## src/rtl/fetch_stage.sv

```systemverilog
// rtl/fetch_stage.sv - instruction fetch stage: PC ownership, single-outstanding imem fetch, decode register
// Redirects from decode squash the sequential successor; there is no branch delay slot.
module fetch_stage #(
  parameter logic [31:0] RESET_PC  = 32'h0000_0000,
  parameter logic [31:0] EXC_PC    = 32'h0000_0080,
  parameter logic [31:0] NOP_INSTR = 32'h0000_0000
) (
  input  logic        clock,
  input  logic        reset,
  input  logic        stall,
  input  logic [2:0]  if_PCSrcSel,
  input  logic [31:0] if_RFOutA,
  input  logic        imem_ack,
  input  logic [31:0] imem_rdata,
  output logic        imem_req,
  output logic [31:0] imem_addr,
  output logic [31:0] if_instr,
  output logic [31:0] if_PC,
  output logic        if_valid
);

  typedef enum logic [1:0] {
    S_RST  = 2'd0,
    S_REQ  = 2'd1,
    S_HOLD = 2'd2
  } state_t;

  state_t      state, state_nxt;
  logic [31:0] fetch_pc, fetch_pc_nxt;
  logic [31:0] redirect_pc, redirect_pc_nxt;
  logic [31:0] hold_buf, hold_buf_nxt;
  logic [31:0] hold_pc, hold_pc_nxt;
  logic        kill, kill_nxt;

  logic [31:0] if_instr_nxt, if_PC_nxt;
  logic        if_valid_nxt;

  logic        redirect;
  logic [31:0] target;
  logic [31:0] pc4;
  logic [31:0] br_off;

  logic        accept;
  logic [31:0] acc_instr;
  logic [31:0] acc_pc;

  // Redirect target is derived from the instruction currently held in the decode register.
  always_comb begin
    pc4    = if_PC + 32'd4;
    br_off = {{14{if_instr[15]}}, if_instr[15:0], 2'b00};
    target = pc4;
    casez (if_PCSrcSel)
      3'b001:  target = pc4 + br_off;
      3'b010:  target = {pc4[31:28], if_instr[25:0], 2'b00};
      3'b011:  target = if_RFOutA & ~32'd3;
      3'b1??:  target = EXC_PC;
      default: target = pc4;
    endcase
  end

  assign redirect  = (if_PCSrcSel != 3'b000) && !stall;
  assign imem_addr = {fetch_pc[31:2], 2'b00};

  always_comb begin
    state_nxt       = state;
    fetch_pc_nxt    = fetch_pc;
    redirect_pc_nxt = redirect_pc;
    hold_buf_nxt    = hold_buf;
    hold_pc_nxt     = hold_pc;
    kill_nxt        = kill;
    imem_req        = 1'b0;
    accept          = 1'b0;
    acc_instr       = imem_rdata;
    acc_pc          = fetch_pc;

    case (state)
      S_RST: begin
        state_nxt = S_REQ;
      end

      S_REQ: begin
        imem_req = 1'b1;
        if (imem_ack) begin
          if (kill || redirect) begin
            // The returning word belongs to a squashed path.
            fetch_pc_nxt = redirect ? target : redirect_pc;
            kill_nxt     = 1'b0;
          end else if (!stall) begin
            accept       = 1'b1;
            fetch_pc_nxt = fetch_pc + 32'd4;
          end else begin
            hold_buf_nxt = imem_rdata;
            hold_pc_nxt  = fetch_pc;
            state_nxt    = S_HOLD;
          end
        end else if (redirect) begin
          // Keep the address stable until ack; remember the newest target.
          kill_nxt        = 1'b1;
          redirect_pc_nxt = target;
        end
      end

      S_HOLD: begin
        if (redirect) begin
          fetch_pc_nxt = target;
          state_nxt    = S_REQ;
        end else if (!stall) begin
          accept       = 1'b1;
          acc_instr    = hold_buf;
          acc_pc       = hold_pc;
          fetch_pc_nxt = hold_pc + 32'd4;
          state_nxt    = S_REQ;
        end
      end

      default: begin
        state_nxt = S_RST;
      end
    endcase
  end

  always_comb begin
    if_instr_nxt = if_instr;
    if_PC_nxt    = if_PC;
    if_valid_nxt = if_valid;
    if (stall) begin
      if_instr_nxt = if_instr;
    end else if (redirect) begin
      if_instr_nxt = NOP_INSTR;
      if_valid_nxt = 1'b0;
    end else if (accept) begin
      if_instr_nxt = acc_instr;
      if_PC_nxt    = acc_pc;
      if_valid_nxt = 1'b1;
    end else begin
      if_instr_nxt = NOP_INSTR;
      if_valid_nxt = 1'b0;
    end
  end

  always_ff @(posedge clock) begin
    if (!reset) begin
      state       <= S_RST;
      fetch_pc    <= RESET_PC;
      redirect_pc <= 32'd0;
      hold_buf    <= 32'd0;
      hold_pc     <= 32'd0;
      kill        <= 1'b0;
      if_instr    <= NOP_INSTR;
      if_PC       <= 32'd0;
      if_valid    <= 1'b0;
    end else begin
      state       <= state_nxt;
      fetch_pc    <= fetch_pc_nxt;
      redirect_pc <= redirect_pc_nxt;
      hold_buf    <= hold_buf_nxt;
      hold_pc     <= hold_pc_nxt;
      kill        <= kill_nxt;
      if_instr    <= if_instr_nxt;
      if_PC       <= if_PC_nxt;
      if_valid    <= if_valid_nxt;
    end
  end

endmodule

```

## config.mk

```make
export PLATFORM = asap7
export DESIGN_NAME = fetch_stage
export DESIGN_NICKNAME = d
export VERILOG_FILES = /design/src/rtl/fetch_stage.sv
export SDC_FILE = /design/constraint.sdc
export NUM_CORES = 1
export LEC_CHECK = 0
export ABC_AREA = 1
export BUFFER_PORTS_ARGS = -buffer_cell BUFx2_ASAP7_75t_R
export CAP_MARGIN = 20
export CORE_MARGIN = 2
export CORE_UTILIZATION = 30
export CORNER = BC
export DETAILED_ROUTE_END_ITERATION = 7
export GPL_TIMING_DRIVEN = 0
export PLACE_DENSITY = 0.53
export SYNTH_ARGS = -nofsm -noshare
export SYNTH_HDL_FRONTEND = slang
export SYNTH_SLANG_ARGS = --single-unit
```

## constraint.sdc

```tcl
# times in ps, capacitances in fF
create_clock -name clock -period 490 [get_ports clock]
set_input_delay 49 -clock clock [delete_from_list [all_inputs] [get_ports clock]]
set_output_delay 49 -clock clock [all_outputs]
set_load 5 [all_outputs]
```

======== After elaboration in Yosys (flattened, before gate mapping) ========
Index checks and enable logic that the tools add are counted.
storage, ports and cells
  memories kept ........................... 0
  input port bits ......................... 71
  register bits ........................... 196
  output and inout port bits .............. 98
  word-level logic and storage cells ...... 72
  memory bits (read-only) ................. 0
  bits in writable memories ............... 0
  latch bits .............................. 0
operators by class
  mux-type cells .......................... 31
  bitwise logic cells ..................... 4
  shifts and indexed selects .............. 0
  $lt $le $gt $ge ......................... 0
  reduce and logical (&&, ||, !) cells .... 13
  div/mod/pow operators ................... 0
  equality and inequality tests ........... 11
  $add $sub $neg .......................... 4
  multipliers ............................. 0
operators by type and width
  kind                                           number
  2-to-1 mux 32 bit                              12
  one-hot mux 32 bit (4 select lines)            1
  adder 32 x 3 -> 32 bit, second input constant  3
  one-hot mux 32 bit (2 select lines)            1
  adder 32 bit                                   1
  2-to-1 mux 1 bit                               10
  2-to-1 mux 2 bit                               5
  AND reduction 3 bit                            3
  AND reduction 4 bit                            2
  == test 3 x 2 -> 1 bit, second input constant  2
  != test 2 bit, second input constant           3
  != test 3 bit, second input constant           2
  one-hot mux 2 bit (3 select lines)             1
  inverter 1 bit                                 4
  nonzero test 2 bit                             2
  == test 3 x 1 -> 1 bit, second input constant  1
  nonzero test 3 bit                             1
  == test 2 x 1 -> 1 bit, second input constant  1
  == test 2 bit, second input constant           1
  zero test 2 bit                                1
  != test 2 x 1 -> 1 bit, second input constant  1
  one-hot mux 1 bit (2 select lines)             1
  AND reduction 2 bit                            1
  logical AND 1 bit                              1
  other kinds (2)                                2

======== Longest topological paths before layout ========
Gate-level depths: netlist (run 1).
  word-level depth ........................ 8
  depth in mapped cells ................... 21
  mapped depth without buffers ............ 20

======== Least setup slack after synthesis (run 1) ========
Ideal clock, no wire load.
  path kind ............................... reg2reg
  start point ............................. register if_PC[2]
  end point ............................... register fetch_pc[22]
  setup slack ............................. 129.6 ps
  period minus slack after synthesis ...... 360.4 ps
  required time ........................... 479.2 ps
  buffers on the path ..................... 0
  stages on the path, launching flop included .. 19
  arrival time ............................ 349.6 ps
  setup time .............................. 10.8 ps
  path through ............................ DFFHQNx1 > NOR2x2 > NAND2x2 > NOR2x2 > AND2x2 > XOR2x2 > NAND2x1 > NAND2x1 > NOR2x1 > AOI21x1 > OAI21x1 > NAND2x1 > NAND2x1 > XOR2x1 > AOI21x1 > NOR2x2 > OR2x2 > AOI21x1 > AOI21x1
on the way
  word-level cells in the longest chain between the ends .. 7
  elaborated cells on any way between the ends .. 8
  those cells by class .................... add/sub: 2; mux: 6
RTL lines
  what                                     line  text
  start, declared                          18    output logic [31:0] if_PC,
  start signal, assigned                   160   if_PC <= if_PC_nxt;
  adder 32 x 3 -> 32 bit (*)               49    pc4 = if_PC + 32'd4;
  adder 32 bit                             53    3'b001: target = pc4 + br_off;
  one-hot mux 32 bit (4 select lines) (*)  52    casez (if_PCSrcSel)
  2-to-1 mux 32 bit                        -
  2-to-1 mux 32 bit                        84    if (kill || redirect) begin
  2-to-1 mux 32 bit                        83    if (imem_ack) begin
  one-hot mux 32 bit (2 select lines) (*)  76    case (state)
  end signal, assigned                     154   fetch_pc <= fetch_pc_nxt;
  end, declared                            29    logic [31:0] fetch_pc, fetch_pc_nxt;
Mark *: on every way between the ends. The rest lies on a longest branch, timed or not. The select of a mux whose other input is x is not followed.
A chain may end at the register's enable or synchronous reset.

======== Final worst setup path (run 1) ========
  start point ............................. register if_PC[3]
  end point ............................... register fetch_pc[19]
Same word-level chain as after synthesis.

==> summary.txt, run 1 <==
Status
  • Status: complete, no violations

Place
  • Post-Place Cells: 2448
  • GPL Wtd Cong: 0.6190
  • IO Port Bufs: 164
  • Hpwl dp: 6284 um

Global route
  • First-pass GRT wire length: 10750 um
  • Vias in the first global route: 16840
  • All-Layer GR Usage: 0.08933
  • Largest net degree at the start of global routing: 17
  • GRT overflow: 0

Drt
  • Via Count: 19023
  • Residual DRC count: 0
  • M3 wire len: 3590 um
  • Max Used Layer: M5
  • Iter 0 DRT Violations: 367
  • M4 routed WL: 678 um
  • M2 Wirelength: 3049 um
  • 1st-pass router iterations: 4
  • Vias per cell: 7.585
  • Drt total wl: 7596 um
  • WL/cell: 3.029 um
  • Post-route ant nets: 0

Yosys
  • Area leader, netlist: DFFHQNx1
  • Post-synthesis sequential area ratio: 0.2495
  • Mapped Area: 229.1 um^2
  • Share of the synthesized area in the top cell type: 0.2495
  • Ys flop type: DFFHQNx1
  • Synthesized instance count: 2030
  • Unique masters post-synth: 45
  • Syn avg cell area: 0.1129 um^2
  • Flop and latch count out of synthesis: 196
  • Ranking of synthesized cells by area: DFFHQNx1 (25%), OA21x2 (11%), AOI21x1 (9.8%)
  • Post-synthesis async set-or-reset flop share: 0
  • Yosys Warn Count: 1

Cells and area
  • Diode count: 0
  • Non-filler cells, final: 2508
  • Most frequent cells in the layout: BUFx2 (331), INVx1 (268), NAND2x1 (250)
  • Layout area overhead: 12.39%
  • Commonest non-fill, non-tap cell in the layout: BUFx2
  • Share of cells above drive strength 1: 0.3441
  • Nets: 2316
  • End-of-flow core utilization: 0.3429

Power and ir drop
  • Max VDD drop: 3.782 mV
  • Leakage: 168.3 nW
  • Pwr Density: 7001 nW/um^2

CTS
  • CTS Root Cell: BUFx8
  • CTS Buf Count: 17
  • # hold bufs at CTS: 29
  • Reg clk slew, reported paths: 12 ps
  • Clock Sinks: 196
  • Deepest clock path buffer count: 2
  • Post-CTS Setup Repair Bufs: 0
  • TritonCTS clock tree: done
  • Post-CTS Resized: 0
  • Worst-Skew Late Latency: 67 ps
  • H-Tree Depth: 4

Timing
  • Max Fclk: 2.410 GHz
  • Final hold violations: 0
  • Period utilization: 0.8470
  • Clk_skew: 9.516 ps
  • Final min period: 415.0 ps
  • Slew @ Worst Pin: 83.61 ps
  • RSZ-0062 raised after global routing: false
  • Slew HR: 0.7387
  • Final setup TNS: 0 ps
  • Finish-stage setup viols: 0
  • Final count of pins violating max slew: 0

Floorplanning
  • Die width: 31.64 um
  • Die Ht: 31.64 um
  • Die area: 1001 um^2
  • Core box area: 751.0 um^2
  • Total I/O pin count: 169
  • Starting Density: 0.3051
  • Row count: 101

Setup path
  • Crit-path cells: NOR2x2 -> NAND2x2 -> NOR2x2 -> NAND2x2 -> OAI21x1 -> NAND2x1 -> XOR2x2 -> NAND2x1 -> INVx1 -> AOI21x1 -> OA21x2 -> NAND2x1 -> XOR2x1 -> AOI21x1 -> NOR2x1 -> NOR2x1 -> NOR2x1 -> OA21x2
  • Buffers and inverters on the worst path: 1
  • Worst path arrival time: 473 ps
  • Max stage delay cell, worst path: DFFHQNx1
  • Startpoint types: register
  • Critical path peak fanout: 10
  • Kind of critical path: register to register
  • WP data required: 548 ps
  • Max stage delay on crit path: 52 ps
  • Kind of cell adding the most delay to the critical path: simple AND/OR/NAND/NOR gates
  • CP endpoint kind: register
  • Setup slack, reg-to-reg: 75 ps

Flow run
  • Max cap viols: 0

Worst hold path
  • Hold WC Path Type: primary input to register
per-stage QoR:
step | instance area, um^2 | hold slack, ps | total power [mW] | setup WS, ps
6_report | 257.5 | 5.375 | 1.803 | 74.98
5_1_grt | 257.5 | 0.6591 | 1.846 | 60.34
4_1_cts | 257.4 | 0.8598 | 1.808 | 80.95
3_5_place_dp | 248.5 | 41.71 | 1.182 | 78.42
3_3_place_gp | 248.5 | 41.61 | 1.180 | 80.32
2_1_floorplan | 229.2 | 40.54 | 1.080 | 129.6
cell families after synthesis:
group	count (synthesis)	share of synthesized area
and+or+nand+nor	570	0.2390
DFF	196	0.2495
buffers and inverters	419	0.1012
adders and majority gates	4	0.002609
xor gates and xnor gates	70	0.04932
AOI/OAI and AO/OA	770	0.3582
other	1	0.0001909
path summary, 6_finish.rpt:
check,startpoint,endpoint,cells after the start
worst min register to register,redirect_pc[28],redirect_pc[28],1
worst max register to register,if_PC[3],fetch_pc[19],18
worst max-delay path,if_PC[3],fetch_pc[19],18
worst min-delay path,imem_rdata[14],hold_buf[14],2
metal layers:
metal	GRT usage	vias to the layer above
M7	0	-
M6	0	0
M5	0.02608	0
M4	0.02957	169
M3	0.1765	1013
M2	0.2030	10776
M1	-	7065
state kept, by name (all words and copies together), names as in the netlist:
signal and cells:
hold_buf 32, hold_pc 32, if_valid 1, fetch_pc 32, if_instr 32, redirect_pc 32, state 2, if_PC 32
kill 1
cell type report:
cell class              count  area [um^2]
flip-flops and latches    196        57.15
fillers                  3766        493.5
clock buffers              24        6.313
well taps                 253        7.377
inverters                 273        12.01
plain buffers             146        11.17
multi-input cells        1414        148.7
tie cells                   2      0.08748
clock inverters             6       0.5103
repair buffers            194        14.14
worst reg2reg max path, stage delays in order (launching register included):
cell	delay (ps)
DFFHQNx1	52
NOR2x2	19
NAND2x2	35
NOR2x2	38
NAND2x2	25
OAI21x1	18
NAND2x1	20
XOR2x2	28
NAND2x1	17
INVx1	11
AOI21x1	14
OA21x2	19
NAND2x1	12
XOR2x1	21
AOI21x1	19
NOR2x1	13
NOR2x1	14
NOR2x1	13
OA21x2	22
cells in the mapped netlist (2+ instances only):
library cell and instances:
AOI211x1 3, AO221x1 2, XOR2x1 5, NOR3x1 12, DFFHQNx1 196, BUFx4 2
AND2x2 41, NAND2x2 11, OAI21x1 97, BUFx4f 2, INVx2 5, NOR2x2 16
NAND2x1 250, AOI21x1 192, OR4x1 3, OR5x1 4, AO21x1 185, AOI221x1 7
OA211x2 12, OAI22x1 2, XOR2x2 64, MAJx2 3, OA21x2 237, AOI22x1 3
BUFx5 2, BUFx8 2, INVx1 268, BUFx2 136, NAND3x1 24, OR2x2 11
AO32x1 29, AND3x1 34, NOR2x1 155, AND4x1 4
where the power goes:
part / internal (mW) / leakage [nW] / switching, mW / total, mW
Sequential: 0.664 / 32.1 / 0.0338 / 0.698
Clock: 0.369 / 6.59 / 0.265 / 0.634
Combinational: 0.195 / 130 / 0.275 / 0.471
Power figures use the tool's default switching activity.
==> run 2: changes to the inputs <==
--- a/config.mk
+++ b/config.mk
@@ -13,7 +13,7 @@
 export CORNER = BC
 export DETAILED_ROUTE_END_ITERATION = 7
 export GPL_TIMING_DRIVEN = 0
-export PLACE_DENSITY = 0.53
+export PLACE_DENSITY = 0.55
 export SYNTH_ARGS = -nofsm -noshare
 export SYNTH_HDL_FRONTEND = slang
 export SYNTH_SLANG_ARGS = --single-unit
==> constraint.sdc (replaced) <==
# times in ps, capacitances in fF
create_clock -name clock -period 360 [get_ports clock]
set_input_delay 36 -clock clock [delete_from_list [all_inputs] [get_ports clock]]
set_output_delay 36 -clock clock [all_outputs]
set_load 5 [all_outputs]
==> run 2 against run 1 <==
  * The flow now finishes with violations (setup timing)
  * Total power increased by 44%
  * Combinational power increased by 42%
  * Routed wire length increased by 0.96%
  * Maximum frequency increased by 11%
  * Design area increased by 6.7%
  * Critical path type unchanged
  * Highest routed layer is now M6
  * Register-to-register slack got worse by 88 ps
==> summary.txt, run 2 (synthesized netlist as in run 1, its figures left out) <==
Timing
  • Slew @ Worst Pin: 83.15 ps (was 83.61 ps)
  • Clk_skew: 11.72 ps (was 9.516 ps)
  • Final setup TNS: -178.0 ps (was 0 ps)
  • Final min period: 373.3 ps (was 415.0 ps)
  • Max Fclk: 2.679 GHz (was 2.410 GHz)
  • RSZ-0062 raised after global routing: true (was false)
  • Hold WS: 7.634 ps (was 5.375 ps)
  • Finish-stage setup viols: 27 (was 0)
  • Slew HR: 0.7401 (was 0.7387)
  • Final hold violations: 0 (unchanged)
  • Period utilization: 1.037 (was 0.8470)
  • Fin worst setup slack: -13.28 ps (was 74.98 ps)
  • Final count of pins violating max slew: 0 (unchanged)

Drt
  • Iter 0 DRT Violations: 336 (was 367)
  • Post-route ant nets: 0 (unchanged)
  • Via Count: 19540 (was 19023)
  • Residual DRC count: 0 (unchanged)
  • WL/cell: 2.899 um (was 3.029 um)
  • 1st-pass router iterations: 4 (unchanged)
  • Vias per cell: 7.388 (was 7.585)
  • Drt total wl: 7669 um (was 7596 um)

Cells and area
  • Diode count: 0 (unchanged)
  • Nets: 2451 (was 2316)
  • End-of-flow core utilization: 0.3659 (was 0.3429)
  • Share of cells above drive strength 1: 0.4093 (was 0.3441)
  • Most frequent cells in the layout: BUFx2 (363), INVx1 (259), OA21x2 (237) (was BUFx2 (331), INVx1 (268), NAND2x1 (250))
  • Post-route cell area: 274.8 um^2 (was 257.5 um^2)
  • Commonest non-fill, non-tap cell in the layout: BUFx2 (unchanged)
  • Layout area overhead: 19.92% (was 12.39%)

Floorplanning
  • Total I/O pin count: 169 (unchanged)
  • Starting Density: 0.3051 (unchanged)
  • Core box area: 751.0 um^2 (unchanged)
  • Row count: 101 (unchanged)
  • Die area: 1001 um^2 (unchanged)
  • Die Ht: 31.64 um (unchanged)
  • Die width: 31.64 um (unchanged)

CTS
  • CTS Root Cell: BUFx8 (unchanged)
  • Reg clk slew, reported paths: 12 ps (about the same)
  • CTS Buf Count: 17 (unchanged)
  • TritonCTS clock tree: done (unchanged)
  • Deepest clock path buffer count: 2 (unchanged)
  • H-Tree Depth: 4 (unchanged)
  • Clock Sinks: 196 (unchanged)
  • Worst-Skew Late Latency: 69 ps (was 67 ps)

Worst hold path
  • Hold WC Path Type: primary input to register (unchanged)

Setup path
  • Startpoint types: register (unchanged)
  • CP endpoint kind: register (unchanged)
  • Critical path peak fanout: 6 (was 10)
  • WP data required: 412 ps (was 548 ps)
  • Kind of critical path: register to register (unchanged)
  • Worst path arrival time: 426 ps (was 473 ps)

Global route
  • Largest net degree at the start of global routing: 19 (was 17)
  • First-pass GRT wire length: 10940 um (was 10750 um)
  • GRT overflow: 0 (unchanged)
  • Vias in the first global route: 17529 (was 16840)
  • All-Layer GR Usage: 0.09037 (was 0.08933)

Flow run
  • Max cap viols: 0 (unchanged)

Place
  • IO Port Bufs: 164 (unchanged)
  • Hpwl dp: 6233 um (was 6284 um)
  • GPL Wtd Cong: 0.6188 (was 0.6190)
  • Dpl cell area: 248.5 um^2 (unchanged)

Power and ir drop
  • Max VDD drop: 6.289 mV (was 3.782 mV)
  • Leakage: 187.7 nW (was 168.3 nW)
  • Pwr Density: 9423 nW/um^2 (was 7001 nW/um^2)

Status
  • Status: finished, violations left (was complete, no violations)
  • Failing checks: setup timing
==> run 2: layer usage <==
layer | track usage | routed length, um | vias to the layer above
M2 | 0.2070 | 3002 | 10921
M7 | 0 | 0 | -
M3 | 0.1803 | 3662 | 1119
M6 | 0 | 3 | 0
M5 | 0.02446 | 269 | 2
M1 | - | - | 7331
M4 | 0.02785 | 731 | 167
==> run 2: stage by stage <==
step	worst slack [ps]	total power [mW]	instances
final	-13.28	2.589	2645
after global routing	-25.96	2.651	2645
after CTS	-12.24	2.586	2605
after detailed placement	-48.35	1.607	2448
after global placement	-46.30	1.604	2448
after floorplan	0.4643	1.470	2031
==> run 2: cell type report <==
type / instances / area (um^2)
buffer: 146 / 11.18
clock buffer: 23 / 6.765
tap: 253 / 7.377
clock inverter: 9 / 1.925
timing repair buffer: 329 / 25.92
multi-input combinational: 1414 / 152.1
fill: 3798 / 476.3
sequential: 196 / 57.28
tie: 2 / 0.08748
inverter: 273 / 12.15
==> run 2: what timing repair did <==
item	4_1_cts	5_1_grt
gates cloned	0	0
setup buffers	61	43
endpoints found under the hold margin	64	0
pin swaps	73	82
gates resized for setup	59	12
hold buffers	64	0
setup endpoints to repair	40	37
==> run 2: worst paths after layout <==
kind                                 startpoint         endpoint  slack, ps  depth (start not counted)
worst max-delay path                   if_PC[4]  redirect_pc[18]        -13                         20
worst min-delay path              imem_rdata[2]      hold_buf[2]          8                          4
worst max register to register         if_PC[4]  redirect_pc[18]        -13                         20
worst min register to register  redirect_pc[28]  redirect_pc[28]         42                          1
==> run 2: worst max-delay path: stages, from the launching register on <==
cell,delay (ps)
DFFHQNx1,41
NOR2x1,17
NAND2x2,19
BUFx6f,17
NOR2x2,13
BUFx3,18
AOI21x1,12
NOR2x1,15
NOR2x1,14
NOR2x2,18
NAND2x1,18
INVx1,10
NAND2x1,10
OAI21x1,14
BUFx3,18
AOI21x1,13
XOR2x2,30
AO21x1,15
NAND2x1,12
OAI21x1,10
OA211x2,22
==> run 2: power by group <==
part           switching, mW  total, mW  internal (mW)  leakage, nW
Combinational          0.385      0.670          0.285          148
Sequential            0.0456      0.949          0.904         32.5
Clock                  0.405      0.970          0.565         7.73
==> run 3: changes to the inputs <==
--- a/config.mk
+++ b/config.mk
@@ -11,6 +11,7 @@
 export CORE_MARGIN = 2
 export CORE_UTILIZATION = 30
 export CORNER = BC
+export CTS_BUF_LIST = BUFx4_ASAP7_75t_R BUFx8_ASAP7_75t_R
 export DETAILED_ROUTE_END_ITERATION = 7
 export GPL_TIMING_DRIVEN = 0
 export PLACE_DENSITY = 0.55
==> run 3 against run 2 <==
  * The flow still finishes with violations (setup timing)
  * Total power is 13% lower
  * Clock power decreased by 34%
  * First-iteration DRC count is 4.5% higher
  * Die area is the same
  * Register-to-register slack better by 2 ps
  * Count of clock-buffer cells in the layout down 3
  * Non-clock buffer count is 59 lower
  * Sequential share of layout area rose by 0.71 points
  * Global-route usage is 0.083 points lower
  * Critical endpoint is now fetch_pc[23]
  * Largest cell class unchanged
  * Largest power group is now registers
==> summary.txt, run 3 (synthesized netlist as in run 1, its figures left out) <==
Status
  • Status: finished, violations left (unchanged)
  • Failing checks: setup timing (unchanged)

Floorplanning
  • Starting Density: 0.3051 (unchanged)
  • Row count: 101 (unchanged)
  • Die width: 31.64 um (unchanged)
  • Total I/O pin count: 169 (unchanged)
  • Die area: 1001 um^2 (unchanged)
  • Core box area: 751.0 um^2 (unchanged)
  • Die Ht: 31.64 um (unchanged)

Cells and area
  • Layout area overhead: 16.00% (was 19.92%)
  • Reg area: 57.28 um^2 (unchanged)
  • Most frequent cells in the layout: BUFx2 (332), INVx1 (261), OA21x2 (237) (was BUFx2 (363), INVx1 (259), OA21x2 (237))
  • End-of-flow core utilization: 0.3539 (was 0.3659)
  • Multi-input logic area: 150.8 um^2 (was 152.1 um^2)
  • Fillers: 3811 (was 3798)
  • Nets: 2392 (was 2451)
  • Commonest non-fill, non-tap cell in the layout: BUFx2 (unchanged)
  • Share of cells above drive strength 1: 0.3858 (was 0.4093)
  • Diode count: 0 (unchanged)

Drt
  • Via Count: 19293 (was 19540)
  • Drt total wl: 7607 um (was 7669 um)
  • 1st-pass router iterations: 4 (unchanged)
  • Post-route ant nets: 0 (unchanged)
  • WL/cell: 2.942 um (was 2.899 um)
  • Residual DRC count: 0 (unchanged)
  • Iter 0 DRT Violations: 351 (was 336)
  • Vias per cell: 7.461 (was 7.388)

Timing
  • Final count of pins violating max slew: 0 (unchanged)
  • Max Fclk: 2.690 GHz (was 2.679 GHz)
  • Period utilization: 1.033 (was 1.037)
  • Slew HR: 0.7368 (was 0.7401)
  • Clk_skew: 5.048 ps (was 11.72 ps)
  • RSZ-0062 raised after global routing: true (unchanged)
  • Fin worst setup slack: -11.74 ps (was -13.28 ps)
  • Final min period: 371.7 ps (was 373.3 ps)
  • Finish-stage setup viols: 33 (was 27)
  • Slew @ Worst Pin: 84.21 ps (was 83.15 ps)
  • Final hold violations: 0 (unchanged)

Worst hold path
  • Hold WC Path Type: primary input to register (unchanged)
  • Hold Crit Depth: 3 (was 4)
  • HP Start: imem_rdata[24] (was imem_rdata[2])
  • Endpoint, Worst Hold: hold_buf[24] (was hold_buf[2])

Power and ir drop
  • Leakage: 178.6 nW (was 187.7 nW)
  • Max VDD drop: 3.770 mV (was 6.289 mV)
  • Pwr Density: 8441 nW/um^2 (was 9423 nW/um^2)

CTS
  • TritonCTS clock tree: done (unchanged)
  • CTS Root Cell: BUFx8 (unchanged)
  • Worst-Skew Late Latency: 55 ps (was 69 ps)
  • Deepest clock path buffer count: 2 (unchanged)
  • Reg clk slew, reported paths: 18 ps (was 12 ps)
  • Clock Sinks: 196 (unchanged)
  • H-Tree Depth: 4 (unchanged)
  • CTS Buf Count: 17 (unchanged)

Setup path
  • Max stage delay cell, worst path: DFFHQNx1 (unchanged)
  • Worst path arrival time: 416 ps (was 426 ps)
  • Buffers and inverters on the worst path: 1 (was 4)
  • Kind of cell adding the most delay to the critical path: simple AND/OR/NAND/NOR gates (unchanged)
  • Worst R2R Path Depth: 19 (was 20)
  • Worst flop-to-flop path endpoint: fetch_pc[23] (was redirect_pc[18])
  • Kind of critical path: register to register (unchanged)
  • Reg2reg start: if_PC[4] (unchanged)
  • Crit-path cells: NOR2x1 -> NAND2x2 -> NOR2x2 -> NAND2x2 -> BUFx3 -> OAI21x1 -> AOI21x1 -> NOR2x1 -> NAND2x1 -> NOR2x1 -> NAND2x1 -> AOI21x1 -> NOR2x1 -> XOR2x2 -> AOI21x1 -> NOR2x1 -> OAI21x1 -> OA21x2 -> AOI21x1 (was NOR2x1 -> NAND2x2 -> BUFx6f -> NOR2x2 -> BUFx3 -> AOI21x1 -> NOR2x1 -> NOR2x1 -> NOR2x2 -> NAND2x1 -> INVx1 -> NAND2x1 -> OAI21x1 -> BUFx3 -> AOI21x1 -> XOR2x2 -> AO21x1 -> NAND2x1 -> OAI21x1 -> OA211x2)
  • Most frequent CP cell: NOR2x1
  • WP data required: 404 ps (was 412 ps)
  • Startpoint types: register (unchanged)
  • Max stage delay on crit path: 43 ps (was 41 ps)
  • Setup slack, reg-to-reg: -12 ps (was -13 ps)
  • CP endpoint kind: register (unchanged)
  • Critical path peak fanout: 7 (was 6)

Global route
  • First-pass GRT wire length: 10820 um (was 10940 um)
  • GRT overflow: 0 (unchanged)
  • Busiest layer in global routing: M2 (unchanged)
  • GR Util M2: 0.2061 (was 0.2070)
  • Largest net degree at the start of global routing: 19 (unchanged)
  • All-Layer GR Usage: 0.08955 (was 0.09037)
  • M4 usage: 0.02625 (was 0.02785)
  • Vias in the first global route: 17276 (was 17529)
  • GR Layer Usage M3: 0.1780 (was 0.1803)

Place
  • GPL Wtd Cong: 0.6188 (unchanged)
  • Dpl ws: -48.35 ps (unchanged)
  • IO Port Bufs: 164 (unchanged)
  • Hpwl dp: 6233 um (unchanged)

Flow run
  • Max cap viols: 0 (unchanged)
## run 3: stage by stage
stage          hold WS, ps  instances  TNS [ps]  area, um^2  power, mW
2_1_floorplan        40.54       2031         0       229.2      1.470
3_3_place_gp         41.61       2448     -1400       248.5      1.604
3_5_place_dp         41.69       2448     -1489       248.5      1.607
4_1_cts              2.166       2561    -83.52       262.9      2.243
5_1_grt              2.766       2586    -650.9       265.8      2.301
6_report             8.005       2586    -224.2       265.8      2.243
## run 3: how the worst max path moves through the flow
| stage | startpoint | slack, ps | depth (start not counted) | to |
|---|---|---|---|---|
| final | if_PC[4] | -12 | 19 | fetch_pc[23] |
| after global routing | if_PC[4] | -25 | 20 | fetch_pc[28] |
| after CTS | if_PC[2] | -7 | 18 | fetch_pc[19] |
| after detailed placement | if_PC[3] | -48 | 18 | fetch_pc[19] |
| after global placement | if_PC[3] | -46 | 16 | redirect_pc[24] |
| after floorplan | if_PC[2] | 0.5 | 18 | fetch_pc[22] |
## run 3: worst min-delay path, stage by stage
cell,delay (ps)
BUFx2,10
BUFx2,13
OA21x2,16
## run 3: layer usage
metal	routed length (um)	share of wire
M6	2	0.00026
M3	3617	0.48
M7	4	0.00053
M4	699	0.092
M5	265	0.035
M2	3016	0.40
## run 3: layout make-up
type | count | area share
tie | 2 | 0.0003292
buffer | 146 | 0.04202
inverter | 273 | 0.04559
sequential | 196 | 0.2155
clock buffer | 20 | 0.01317
multi-input combinational | 1414 | 0.5674
timing repair buffer | 270 | 0.08010
clock inverter | 12 | 0.008119
tap | 253 | 0.02776
## run 3: repair_timing
item,CTS,global route
setup buffers,49,25
hold buffers,32,0
resized for setup,36,13
pin swaps,60,39
endpoints found under the hold margin,32,0
endpoints found under the setup margin,40,36
## run 3: power breakdown
part / total, mW / switching [mW] / internal (mW)
Clock: 0.640 / 0.360 / 0.281
Sequential: 0.945 / 0.0453 / 0.900
Combinational: 0.658 / 0.381 / 0.277
